`src/rtl/hdmi_timing_ctrl.sv`:
```
// HDMI raster timing generator with lock-settle start-up sequencing and a
// frame-driven test-pattern selector; everything runs on pixclk.
module hdmi_timing_ctrl #(
    parameter int       H_ACTIVE           = 640,
    parameter int       H_FP               = 16,
    parameter int       H_SYNC             = 96,
    parameter int       H_BP               = 48,
    parameter int       V_ACTIVE           = 480,
    parameter int       V_FP               = 10,
    parameter int       V_SYNC             = 2,
    parameter int       V_BP               = 33,
    parameter logic     SYNC_ACT           = 1'b0,
    parameter int       LOCK_WAIT          = 1024,
    parameter int       FRAMES_PER_PATTERN = 120,
    parameter int       NUM_PATTERNS       = 4
) (
    input  logic       pixclk,
    input  logic       rst_n,
    input  logic       clk_locked,
    input  logic       pattern_hold,
    output logic       video_en,
    output logic [9:0] hcount,
    output logic [9:0] vcount,
    output logic       de,
    output logic       hsync,
    output logic       vsync,
    output logic       frame_start,
    output logic [1:0] pattern_sel
);

    // state      | meaning
    // WAIT_LOCK  | blanked, waiting for synchronized lock
    // SETTLE     | lock seen, counting consecutive locked cycles
    // RUN        | raster running, video enabled
    typedef enum logic [1:0] {ST_WAIT_LOCK, ST_SETTLE, ST_RUN} state_t;

    localparam int H_TOTAL = H_ACTIVE + H_FP + H_SYNC + H_BP;
    localparam int V_TOTAL = V_ACTIVE + V_FP + V_SYNC + V_BP;
    localparam int SCW     = $clog2(LOCK_WAIT + 1);
    localparam int FCW     = $clog2(FRAMES_PER_PATTERN + 1);

    localparam logic [9:0] H_LAST = 10'(H_TOTAL - 1);
    localparam logic [9:0] V_LAST = 10'(V_TOTAL - 1);
    localparam logic [9:0] H_ACT  = 10'(H_ACTIVE);
    localparam logic [9:0] V_ACT  = 10'(V_ACTIVE);
    localparam logic [9:0] HS_BEG = 10'(H_ACTIVE + H_FP);
    localparam logic [9:0] HS_END = 10'(H_ACTIVE + H_FP + H_SYNC);
    localparam logic [9:0] VS_BEG = 10'(V_ACTIVE + V_FP);
    localparam logic [9:0] VS_END = 10'(V_ACTIVE + V_FP + V_SYNC);

    logic [1:0]     sync_q;
    logic           lock_s;
    state_t         state_q, state_d;
    logic [SCW-1:0] settle_q, settle_d;
    logic [FCW-1:0] frame_q, frame_d;
    logic [1:0]     pat_q, pat_d;
    logic [9:0]     h_q, h_d, v_q, v_d;
    logic           de_q, hs_q, vs_q, fs_q;
    logic           run_q, run_d, h_wrap, v_wrap, eof;

    assign lock_s = sync_q[1];
    assign run_q  = (state_q == ST_RUN);
    assign run_d  = (state_d == ST_RUN);
    assign h_wrap = (h_q == H_LAST);
    assign v_wrap = (v_q == V_LAST);
    assign eof    = run_q && run_d && h_wrap && v_wrap;

    always_comb begin
        state_d  = state_q;
        settle_d = settle_q;
        case (state_q)
            ST_WAIT_LOCK: begin
                if (lock_s) begin
                    state_d  = ST_SETTLE;
                    settle_d = SCW'(1);
                end
            end
            ST_SETTLE: begin
                if (!lock_s) begin
                    state_d  = ST_WAIT_LOCK;
                    settle_d = '0;
                end else if (settle_q >= SCW'(LOCK_WAIT - 1)) begin
                    state_d  = ST_RUN;
                    settle_d = '0;
                end else begin
                    settle_d = settle_q + SCW'(1);
                end
            end
            ST_RUN: begin
                if (!lock_s) state_d = ST_WAIT_LOCK;
            end
            default: begin
                state_d  = ST_WAIT_LOCK;
                settle_d = '0;
            end
        endcase
    end

    // Raster restarts at 0/0 on RUN entry; any exit abandons the frame.
    always_comb begin
        h_d = '0;
        v_d = '0;
        if (run_q && run_d) begin
            h_d = h_wrap ? 10'd0 : h_q + 10'd1;
            v_d = h_wrap ? (v_wrap ? 10'd0 : v_q + 10'd1) : v_q;
        end
    end

    always_comb begin
        frame_d = frame_q;
        pat_d   = pat_q;
        if (!run_d) begin
            frame_d = '0;
        end else if (eof && !pattern_hold) begin
            if (frame_q == FCW'(FRAMES_PER_PATTERN - 1)) begin
                frame_d = '0;
                pat_d   = (pat_q == 2'(NUM_PATTERNS - 1)) ? 2'd0 : pat_q + 2'd1;
            end else begin
                frame_d = frame_q + FCW'(1);
            end
        end
    end

    always_ff @(posedge pixclk or negedge rst_n) begin
        if (!rst_n) begin
            sync_q   <= '0;
            state_q  <= ST_WAIT_LOCK;
            settle_q <= '0;
            frame_q  <= '0;
            pat_q    <= '0;
            h_q      <= '0;
            v_q      <= '0;
            de_q     <= 1'b0;
            hs_q     <= ~SYNC_ACT;
            vs_q     <= ~SYNC_ACT;
            fs_q     <= 1'b0;
        end else begin
            sync_q   <= {sync_q[0], clk_locked};
            state_q  <= state_d;
            settle_q <= settle_d;
            frame_q  <= frame_d;
            pat_q    <= pat_d;
            h_q      <= h_d;
            v_q      <= v_d;
            // Decoded from the next counter values so they line up with hcount/vcount.
            de_q     <= run_d && (h_d < H_ACT) && (v_d < V_ACT);
            hs_q     <= (run_d && (h_d >= HS_BEG) && (h_d < HS_END)) ? SYNC_ACT : ~SYNC_ACT;
            vs_q     <= (run_d && (v_d >= VS_BEG) && (v_d < VS_END)) ? SYNC_ACT : ~SYNC_ACT;
            fs_q     <= run_d && (h_d == 10'd0) && (v_d == 10'd0);
        end
    end

    assign video_en    = run_q;
    assign hcount      = h_q;
    assign vcount      = v_q;
    assign de          = de_q;
    assign hsync       = hs_q;
    assign vsync       = vs_q;
    assign frame_start = fs_q;
    assign pattern_sel = pat_q;

endmodule

```
`config.mk`:
```
export PLATFORM = asap7
export DESIGN_NAME = hdmi_timing_ctrl
export DESIGN_NICKNAME = d
export VERILOG_FILES = /design/src/rtl/hdmi_timing_ctrl.sv
export SDC_FILE = /design/constraint.sdc
export NUM_CORES = 1
export LEC_CHECK = 0
export ABC_CLOCK_PERIOD_IN_PS = 960
export BUFFER_PORTS_ARGS = -buffer_cell BUFx3_ASAP7_75t_R
export CORE_ASPECT_RATIO = 0.8
export CORE_MARGIN = 1
export CORE_UTILIZATION = 50
export CORNER = TC
export DETAILED_ROUTE_END_ITERATION = 10
export PLACE_DENSITY_LB_ADDON = 0.1
export SLEW_MARGIN = 20
export SYNTH_ARGS = -nofsm -noshare
export SYNTH_HDL_FRONTEND = slang
export SYNTH_SLANG_ARGS = --single-unit
```
`constraint.sdc`:
```
# times in ps, capacitances in fF
create_clock -name pixclk -period 960 [get_ports pixclk]
set_input_delay 96 -clock pixclk [delete_from_list [all_inputs] [get_ports pixclk]]
set_output_delay 96 -clock pixclk [all_outputs]
set_load 5 [all_outputs]
```
==> reports/results.ini, run 1 <==
[logic_synthesis]
netlist_area_um2=38.9
ys_ff_latch=47
syn_inst=278
async_reset_ff_share_pct=100
ys.flop_type=DFFASRHQNx1
postSynthAreaPerCell_um2=0.140
seq_area_frac_synth_pct=45.8
synth_cell_types=35
yosysWarnings=1

[layout]
final_nets=353
seq_area_um2=17.8
nFillCells=421
multi_input_area_um2=17.8
diodes=0
area_growth_pct=15.1
drive_gt1_share_pct=25.7

[timing]
hold_ws_ps=33.3
worstMarginPinSlew_ps=149
hold_viol=0
max_slew_margin_pct=53.3
fin_tns_setup_ps=0
finalCriticalPeriod_ps=427
fin_skew_ps=6.22
period_share_pct=44.4
fmaxAchievable_mhz=2340
drv_slew=0
rsz0062_at_grt=no
setup_viol=0
setup_slack_ps=533

[die]
core_um2=74.3
dieArea_um2=117
die_h_um=9.89
rows=28
num_io_pins=31
die_w_um=11.9
start_util_pct=52.4

[drt]
drc=0
vias=2616
routed_via_density=6.44
drt_iter0_markers=47
firstDrtPassIters=3
wl_per_cell_um=1.65
drt-total-wl_um=670
drtAntennaViolNets=0

[cts]
cts-root-buf=BUFx2
clockBufferDepth=2
clk_latency_ps=56
h-tree-depth=2
post_cts_resized=0
cts_sinks=47
cts_setup_buffers=0
cts_buffers=5
clkTransAtPathRegs_ps=39
ctsHoldBuffers=0
cts_tree=built

[critical_path]
arrival_ps=463
crit_type=reg -> reg
endpoint_kind=flip-flop
cp-start-kind=flip-flop
cp_top_family=simple AND/OR/NAND/NOR gates
cp_max_fo=9
path_common_cell=OR5x1
cp.required_ps=997
path_buf_inv=0
critPathSlowestCell=DFFASRHQNx1
path_cells=OR5x1, OR3x1, OR5x1, OR4x1, NOR2x1, XNOR2x1
critical_path.max_stage_delay_ps=84

[global_routing]
grt_pass1_vias=2445
grt-ovfl-total=0
grt_use_total_pct=7.34
grt_pass1_wl_um=1120
grt_max_degree=48

[power]
power.static_leakage_nw=34.3
p_per_area_mw_per_mm2=1750
ir_drop_mv=0.650

[run_status]
outcome=complete, no violations

[hold_path]
hold_class=in -> reg

[placement]
post-place-ws_ps=536
dpl.hpwl_um=501
gp_congestion=0.517
port_buffers=30

[flow_run]
maxCapViolations=0

==> power breakdown <==
group | internal [mW] | total, mW | switching (mW)
clock network | 0.0133 | 0.0315 | 0.0182
registers | 0.0366 | 0.0389 | 0.00233
logic | 0.00331 | 0.00820 | 0.00486
==> per-layer routing <==
| metal | wire length [um] | vias to the layer above | global-route usage, % |
|---|---|---|---|
| M1 | - | 1020 | - |
| M2 | 284 | 1464 | 18.4 |
| M3 | 323 | 104 | 13.7 |
| M4 | 42 | 28 | 2.26 |
| M5 | 20 | 0 | 1.75 |
| M6 | 0 | 0 | 0 |
| M7 | 0 | - | 0 |
==> path summary, 6_finish.rpt <==
check / from / cells past startpoint / slack [ps] / to
max in group asynchronous: rst_n / 1 / 834 / hsync
worst max-delay path: hcount[0] / 6 / 533 / pattern_sel[1]
worst min-delay path: clk_locked / 1 / 33 / sync_q[0]
min in group asynchronous: rst_n / 1 / 54 / vcount[3]
worst max register to register: hcount[0] / 6 / 533 / pattern_sel[1]
worst min register to register: sync_q[0] / 1 / 45 / sync_q[1]
==> flip-flops by register name (all words and copies together) (netlist names), 2 cells and up <==
name	cells
hcount	10
settle_q	10
vcount	10
frame_q	7
pattern_sel	2
state_q	2
sync_q	2
==> cell usage after synthesis, types with 2 or more instances <==
| cell type | instances | area [um^2] |
|---|---|---|
| OR3x1 | 21 | 1.84 |
| AND2x2 | 10 | 0.875 |
| OR4x1 | 6 | 0.612 |
| OR5x1 | 6 | 0.700 |
| NAND2x1 | 13 | 1.14 |
| NOR3x1 | 2 | 0.321 |
| OR2x2 | 8 | 0.700 |
| XNOR2x2 | 8 | 1.28 |
| AO21x1 | 11 | 0.962 |
| OR4x2 | 3 | 0.350 |
| NOR2x1 | 10 | 0.875 |
| AND5x1 | 2 | 0.233 |
| INVx1 | 48 | 2.10 |
| OAI21x1 | 13 | 1.52 |
| NAND3x1 | 2 | 0.321 |
| OA21x2 | 13 | 1.33 |
| BUFx2 | 6 | 0.437 |
| XOR2x2 | 2 | 0.321 |
| AND4x1 | 3 | 0.306 |
| BUFx3 | 2 | 0.175 |
| DFFASRHQNx1 | 47 | 17.8 |
| AND3x1 | 18 | 1.57 |
| AOI21x1 | 8 | 0.933 |
| OA211x2 | 3 | 0.350 |
| BUFx6f | 3 | 0.437 |
==> logic make-up (layout without fill, tap and decap cells) <==
family | after synthesis | after routing | synth area share, %
xor gates and xnor gates | 11 | 11 | 4.57
other | 1 | 47 | 0.112
buffers and inverters | 60 | 86 | 8.39
DFF | 47 | 47 | 45.8
and+or+nand+nor | 109 | 109 | 27.4
AOI/OAI and AO/OA | 50 | 50 | 13.8
==> layout make-up <==
cell class / instances / share of cell area (%)
flip-flops and latches: 47 / 39.8
inverters: 48 / 4.69
tie cells: 47 / 4.59
clock buffers: 8 / 1.76
multi-input cells: 170 / 39.7
repair buffers: 30 / 5.86
well taps: 56 / 3.64
==> per-stage QoR <==
| step | power, mW | area (um^2) | util, % | instances |
|---|---|---|---|---|
| after detailed placement | 0.0484 | 44.0 | 59.2 | 398 |
| after CTS | 0.0790 | 44.8 | 60.3 | 406 |
| after global placement | 0.0483 | 44.0 | 59.2 | 398 |
| after global routing | 0.0809 | 44.8 | 60.3 | 406 |
| final | 0.0786 | 44.8 | 60.3 | 406 |
| after floorplan | 0.0462 | 40.9 | - | 324 |
==> worst reg2reg max path, stage delays in order (launching register included) <==
cell and delay [ps]:
DFFASRHQNx1 84, OR5x1 81, OR3x1 66, OR5x1 81
OR4x1 55, NOR2x1 18, XNOR2x1 23
==> cells in the final DEF, fill, tap and decap left out, types with 11 or more instances in the layout <==
cell type    instances
INVx1               48
DFFASRHQNx1         47
TIEHIx1             47
BUFx3               30
OR3x1               21
AND3x1              18
OAI21x1             13
NAND2x1             13
OA21x2              13
AO21x1              11
(Power assumes the default switching activity.)
==> run 2, diff against run 1 <==
--- a/config.mk
+++ b/config.mk
@@ -5,7 +5,7 @@
 export SDC_FILE = /design/constraint.sdc
 export NUM_CORES = 1
 export LEC_CHECK = 0
-export ABC_CLOCK_PERIOD_IN_PS = 960
+export ABC_CLOCK_PERIOD_IN_PS = 376
 export BUFFER_PORTS_ARGS = -buffer_cell BUFx3_ASAP7_75t_R
 export CORE_ASPECT_RATIO = 0.8
 export CORE_MARGIN = 1
==> constraint.sdc (replaced) <==
# times in ps, capacitances in fF
create_clock -name pixclk -period 376 [get_ports pixclk]
set_input_delay 37.6 -clock pixclk [delete_from_list [all_inputs] [get_ports pixclk]]
set_output_delay 37.6 -clock pixclk [all_outputs]
set_load 5 [all_outputs]
==> run 2 against run 1 <==
Combinational power grew to 3.2 times the previous value. Die area stayed put. Wire length is 4.0% higher. Sequential share of layout area is 1.4 points lower. Critical path type unchanged. Largest cell class unchanged.
==> reports/results.ini, run 2 (synthesized netlist as in run 1, its figures left out) <==
[power]
ir_drop_mv=1.60  ; +150%
p_per_area_mw_per_mm2=4310  ; +150%
power.static_leakage_nw=37.7  ; +10%

[die]
core_um2=74.3  ; unchanged
die_h_um=9.89  ; unchanged
die_w_um=11.9  ; unchanged
num_io_pins=31  ; unchanged
rows=28  ; unchanged
start_util_pct=52.4  ; unchanged
dieArea_um2=117  ; unchanged

[timing]
setup_viol=0  ; unchanged
fin_tns_setup_ps=0  ; unchanged
finalCriticalPeriod_ps=363  ; -63.6 ps
drv_slew=0  ; unchanged
fmaxAchievable_mhz=2760  ; +18%
max_slew_margin_pct=52.9  ; -0.37 points
fin_skew_ps=5.38  ; -0.831 ps
rsz0062_at_grt=no
hold_viol=0  ; unchanged
worstMarginPinSlew_ps=151  ; +1.20 ps
period_share_pct=96.5  ; +52 points

[layout]
fin_util_pct=62.5  ; +2.2 points
final_cell_mix=INVx1 (48), DFFASRHQNx1 (47), TIEHIx1 (47), BUFx3 (47), OR3x1 (21)
area_growth_pct=19.3
final_nets=373  ; +5.7%
diodes=0  ; unchanged
layout_commonest_cell=INVx1
drive_gt1_share_pct=29.7  ; +4.0 points
final_area_um2=46.4  ; +3.6%

[global_routing]
grt_max_degree=48  ; unchanged
grt-ovfl-total=0  ; unchanged
grt_pass1_vias=2417  ; -1.1%
grt_use_total_pct=7.39  ; +0.055 points
grt_pass1_wl_um=1120  ; -0.53%

[critical_path]
arrival_ps=405  ; -58 ps
cp_top_family=simple AND/OR/NAND/NOR gates
cp_max_fo=7  ; -2
path_buf_inv=1  ; +1
crit_type=reg -> reg
endpoint_kind=flip-flop
cp.required_ps=418  ; -578 ps
path_cells=OR5x1, OR3x1, OR4x1, OAI21x1, BUFx3, AND3x1, OR2x2
cp-start-kind=flip-flop
critical_path.max_stage_delay_ps=79  ; -5 ps
critPathSlowestCell=DFFASRHQNx1

[cts]
clk_latency_ps=56  ; about the same
clockBufferDepth=2  ; unchanged
cts_setup_buffers=0  ; unchanged
post_cts_resized=0  ; unchanged
cts-root-buf=BUFx2
cts_sinks=47  ; unchanged
cts_buffers=5  ; unchanged
h-tree-depth=2  ; unchanged
ctsHoldBuffers=3  ; +3
cts_tree=built
clkTransAtPathRegs_ps=41  ; +3 ps

[run_status]
outcome=complete, no violations

[drt]
wl_per_cell_um=1.64  ; -0.85%
drt-total-wl_um=697  ; +4.0%
drt_iter0_markers=47  ; unchanged
vias=2818  ; +7.7%
drc=0  ; unchanged
drtAntennaViolNets=0  ; unchanged
routed_via_density=6.62  ; +2.7%
firstDrtPassIters=3  ; unchanged

[placement]
gp_congestion=0.534  ; +3.4%
dpl.hpwl_um=525  ; +4.7%
place_area_um2=45.5  ; +3.4%
port_buffers=30  ; unchanged

[flow_run]
maxCapViolations=0  ; unchanged

[hold_path]
hold_class=in -> reg

run 2: area by class of cell:
class / count / area (um^2)
Clock buffer: 8 / 0.714
Fill cell: 426 / 27.9
Inverter: 48 / 2.10
Multi-Input combinational cell: 170 / 17.8
Sequential cell: 47 / 17.8
Tap cell: 56 / 1.63
Tie cell: 47 / 2.06
Timing Repair Buffer: 50 / 4.33
run 2: worst register-to-register path: stages, from the launching register on:
cell and delay, ps:
DFFASRHQNx1 79, OR5x1 63, OR3x1 46, OR4x1 58, OAI21x1 28, BUFx3 30
AND3x1 27, OR2x2 18
run 2: power by group:
| group | internal (mW) | switching, mW |
|---|---|---|
| sequential | 0.0934 | 0.00372 |
| combinational | 0.0111 | 0.0153 |
| clock | 0.0299 | 0.0467 |
| total | 0.134 | 0.0658 |
run 2: metal layers:
layer / global-route usage [%] / wire, um / share of wire (%) / vias up
M7: 0 / 0 / 0 / -
M6: 0 / 0 / 0 / 0
M5: 2.07 / 21 / 3.0 / 0
M4: 2.33 / 65 / 9.3 / 33
M3: 13.3 / 331 / 47 / 151
M2: 18.8 / 278 / 40 / 1573
M1: - / - / - / 1061
run 2: path summary, 6_finish.rpt:
| kind | start | to | slack [ps] | cells past startpoint |
|---|---|---|---|---|
| min in group asynchronous | rst_n | vcount[3] | 9 | 2 |
| max in group asynchronous | rst_n | vsync | 299 | 2 |
| worst min-delay path | clk_locked | sync_q[0] | 7 | 3 |
| worst max-delay path | settle_q[3] | frame_q[6] | 13 | 7 |
| worst min register to register | sync_q[0] | sync_q[1] | 45 | 1 |
| worst max register to register | settle_q[3] | frame_q[6] | 13 | 7 |
run 2: through the flow:
stage	setup WS, ps	cells	hold slack, ps	power, mW
2_1_floorplan	1.72	324	10.9	0.118
5_1_grt	3.26	426	3.40	0.207
3_5_place_dp	21.6	415	42.0	0.126
4_1_cts	15.1	426	6.42	0.201
3_3_place_gp	26.7	415	41.7	0.126
6_report	13.1	426	7.28	0.200
==> run 3, diff against run 2 <==
--- a/config.mk
+++ b/config.mk
@@ -7,9 +7,11 @@
 export LEC_CHECK = 0
 export ABC_CLOCK_PERIOD_IN_PS = 376
 export BUFFER_PORTS_ARGS = -buffer_cell BUFx3_ASAP7_75t_R
+export CELL_PAD_IN_SITES_DETAIL_PLACEMENT = 0
+export CELL_PAD_IN_SITES_GLOBAL_PLACEMENT = 1
 export CORE_ASPECT_RATIO = 0.8
 export CORE_MARGIN = 1
-export CORE_UTILIZATION = 50
+export CORE_UTILIZATION = 43
 export CORNER = TC
 export DETAILED_ROUTE_END_ITERATION = 10
 export PLACE_DENSITY_LB_ADDON = 0.1
==> run 3 against run 2 <==
Maximum frequency rose by 2.7%. Sequential power rose by 2%. Via count down 2.4%. Worst hold slack worse by 0.84 ps. Critical path depth unchanged. First-iteration DRC count shrank 70%. Cell count increased by 1.9%. Register-to-register slack improved by 9 ps. Sequential share of layout area is 0.37 points lower. Critical endpoint unchanged.
==> reports/results.ini, run 3 (synthesized netlist as in run 1, its figures left out) <==
[timing]
max_slew_margin_pct=52.3  ; -0.66 points
worstMarginPinSlew_ps=153  ; +2.12 ps
hold_viol=0  ; unchanged
finalCriticalPeriod_ps=353  ; -9.40 ps
fin_skew_ps=5.72  ; +0.337 ps
fin_tns_setup_ps=0  ; unchanged
hold_ws_ps=6.45  ; -0.835 ps
drv_slew=0  ; unchanged
setup_slack_ps=22.5  ; +9.40 ps
period_share_pct=94.0  ; -2.5 points
fmaxAchievable_mhz=2830  ; +2.7%
setup_viol=0  ; unchanged
rsz0062_at_grt=no

[layout]
area_growth_pct=20.5
final_cell_mix=BUFx3 (49), INVx1 (48), DFFASRHQNx1 (47), TIEHIx1 (47), OR3x1 (21)
final_nets=375  ; +0.54%
drive_gt1_share_pct=30.1  ; +0.38 points
nFillCells=516  ; +21%
final_area_um2=46.9  ; +0.97%
layout_commonest_cell=BUFx3
diodes=0  ; unchanged

[drt]
vias=2751  ; -2.4%
wl_m4_um=46  ; -29%
drc=0  ; unchanged
wl_m3_um=333  ; +0.60%
drt_iter0_markers=14  ; -70%
firstDrtPassIters=3  ; unchanged
routed_via_density=6.34  ; -4.2%
m2Wirelength_um=302  ; +8.6%
drt-total-wl_um=704  ; +1.0%
drtAntennaViolNets=0  ; unchanged
wl_per_cell_um=1.62  ; -0.86%

[placement]
place_area_um2=45.9  ; +0.77%
post-place-ws_ps=30.7  ; +9.12 ps
port_buffers=30  ; unchanged
gp_congestion=0.514  ; -3.7%
dpl.hpwl_um=532  ; +1.4%

[hold_path]
holdPathStages=3  ; unchanged
hold_class=in -> reg
hold_end=sync_q[0]
hp-start=clk_locked

[critical_path]
endpoint_kind=flip-flop
r2r_slack_ps=23  ; +9 ps
cp-start-kind=flip-flop
reg2reg_depth=7  ; unchanged
cp.required_ps=418  ; about the same
r2r-end=frame_q[6]
arrival_ps=395  ; -10 ps
r2r-start=settle_q[1]
cp_max_fo=7  ; unchanged
crit_type=reg -> reg

[die]
start_util_pct=43.9  ; -8.4 points
die_w_um=12.6  ; +6.5%
dieArea_um2=133  ; +13%
num_io_pins=31  ; unchanged
rows=31  ; +11%
core_um2=88.6  ; +19%
die_h_um=10.5  ; +6.2%

[flow_run]
maxCapViolations=0  ; unchanged

[power]
ir_drop_mv=1.93  ; +21%
power_uw=205  ; +2.4%
p_per_area_mw_per_mm2=4370  ; +1.5%
power.static_leakage_nw=38.4  ; +1.8%

[cts]
cts-root-buf=BUFx2
cts_tree=built
clk_latency_ps=57  ; about the same
clkTransAtPathRegs_ps=43  ; +2 ps
clockBufferDepth=2  ; unchanged
cts_sinks=47  ; unchanged
h-tree-depth=2  ; unchanged
cts_buffers=5  ; unchanged

[global_routing]
grt_pass1_vias=2460  ; +1.8%
grt_pass1_wl_um=1170  ; +4.4%
grt_use_total_pct=6.82  ; -0.57 points
grt_max_degree=48  ; unchanged
grt-ovfl-total=0  ; unchanged

[run_status]
outcome=complete, no violations

-- run 3: final cells by class --
| cell class | count | area (um^2) | area share, % |
|---|---|---|---|
| Clock inverter | 1 | 0.0729 | 0.155 |
| Sequential cell | 47 | 17.8 | 38.0 |
| Timing Repair Buffer | 52 | 4.51 | 9.61 |
| Tap cell | 62 | 1.81 | 3.86 |
| Inverter | 48 | 2.10 | 4.48 |
| Tie cell | 47 | 2.06 | 4.38 |
| Multi-Input combinational cell | 170 | 17.8 | 37.9 |
| Clock buffer | 7 | 0.744 | 1.59 |
-- run 3: routing by layer --
| metal | share of wire (%) | global-route usage (%) | vias to the layer above |
|---|---|---|---|
| M1 | - | - | 1065 |
| M7 | 0 | 0 | - |
| M6 | 0 | 0 | 0 |
| M2 | 43 | 16.5 | 1542 |
| M3 | 47 | 12.8 | 116 |
| M4 | 6.5 | 2.13 | 28 |
| M5 | 3.3 | 2.05 | 0 |
-- run 3: worst max path at each step --
stage                start             end  slack, ps  depth (start not counted)
2_1_floorplan    hcount[1]  pattern_sel[1]          2                          9
3_5_place_dp   settle_q[1]      frame_q[6]         31                          7
5_1_grt        settle_q[1]      frame_q[6]         10                          7
3_3_place_gp     hcount[4]     frame_start         34                          7
4_1_cts        settle_q[1]      frame_q[6]         21                          7
6_report       settle_q[1]      frame_q[6]         23                          7
-- run 3: critical path, cell delays in order, from the launching register on --
cell and delay [ps]:
DFFASRHQNx1 84, OR5x1 59, OR3x1 37, OR4x1 54
OAI21x1 28, BUFx3 30, AND3x1 26, OR2x2 19
-- run 3: per-stage QoR --
| stage | utilization (%) | instances |
|---|---|---|
| global route | 52.9 | 434 |
| CTS | 52.9 | 434 |
| finish | 52.9 | 434 |
| global placement | 51.8 | 423 |
| floorplan | - | 324 |
| detailed placement | 51.8 | 423 |
-- run 3: report_power, final --
group	total (mW)	switching (mW)	internal, mW
sequential	0.0989	0.00547	0.0934
clock	0.0833	0.0485	0.0348
combinational	0.0229	0.0134	0.00942
-- run 3: repair_timing --
| action | 4_1_cts | 5_1_grt |
|---|---|---|
| endpoints found under the hold margin | 36 | 0 |
| hold buffers | 3 | 0 |
| setup buffers | 0 | 0 |
| resized for setup | 0 | 0 |
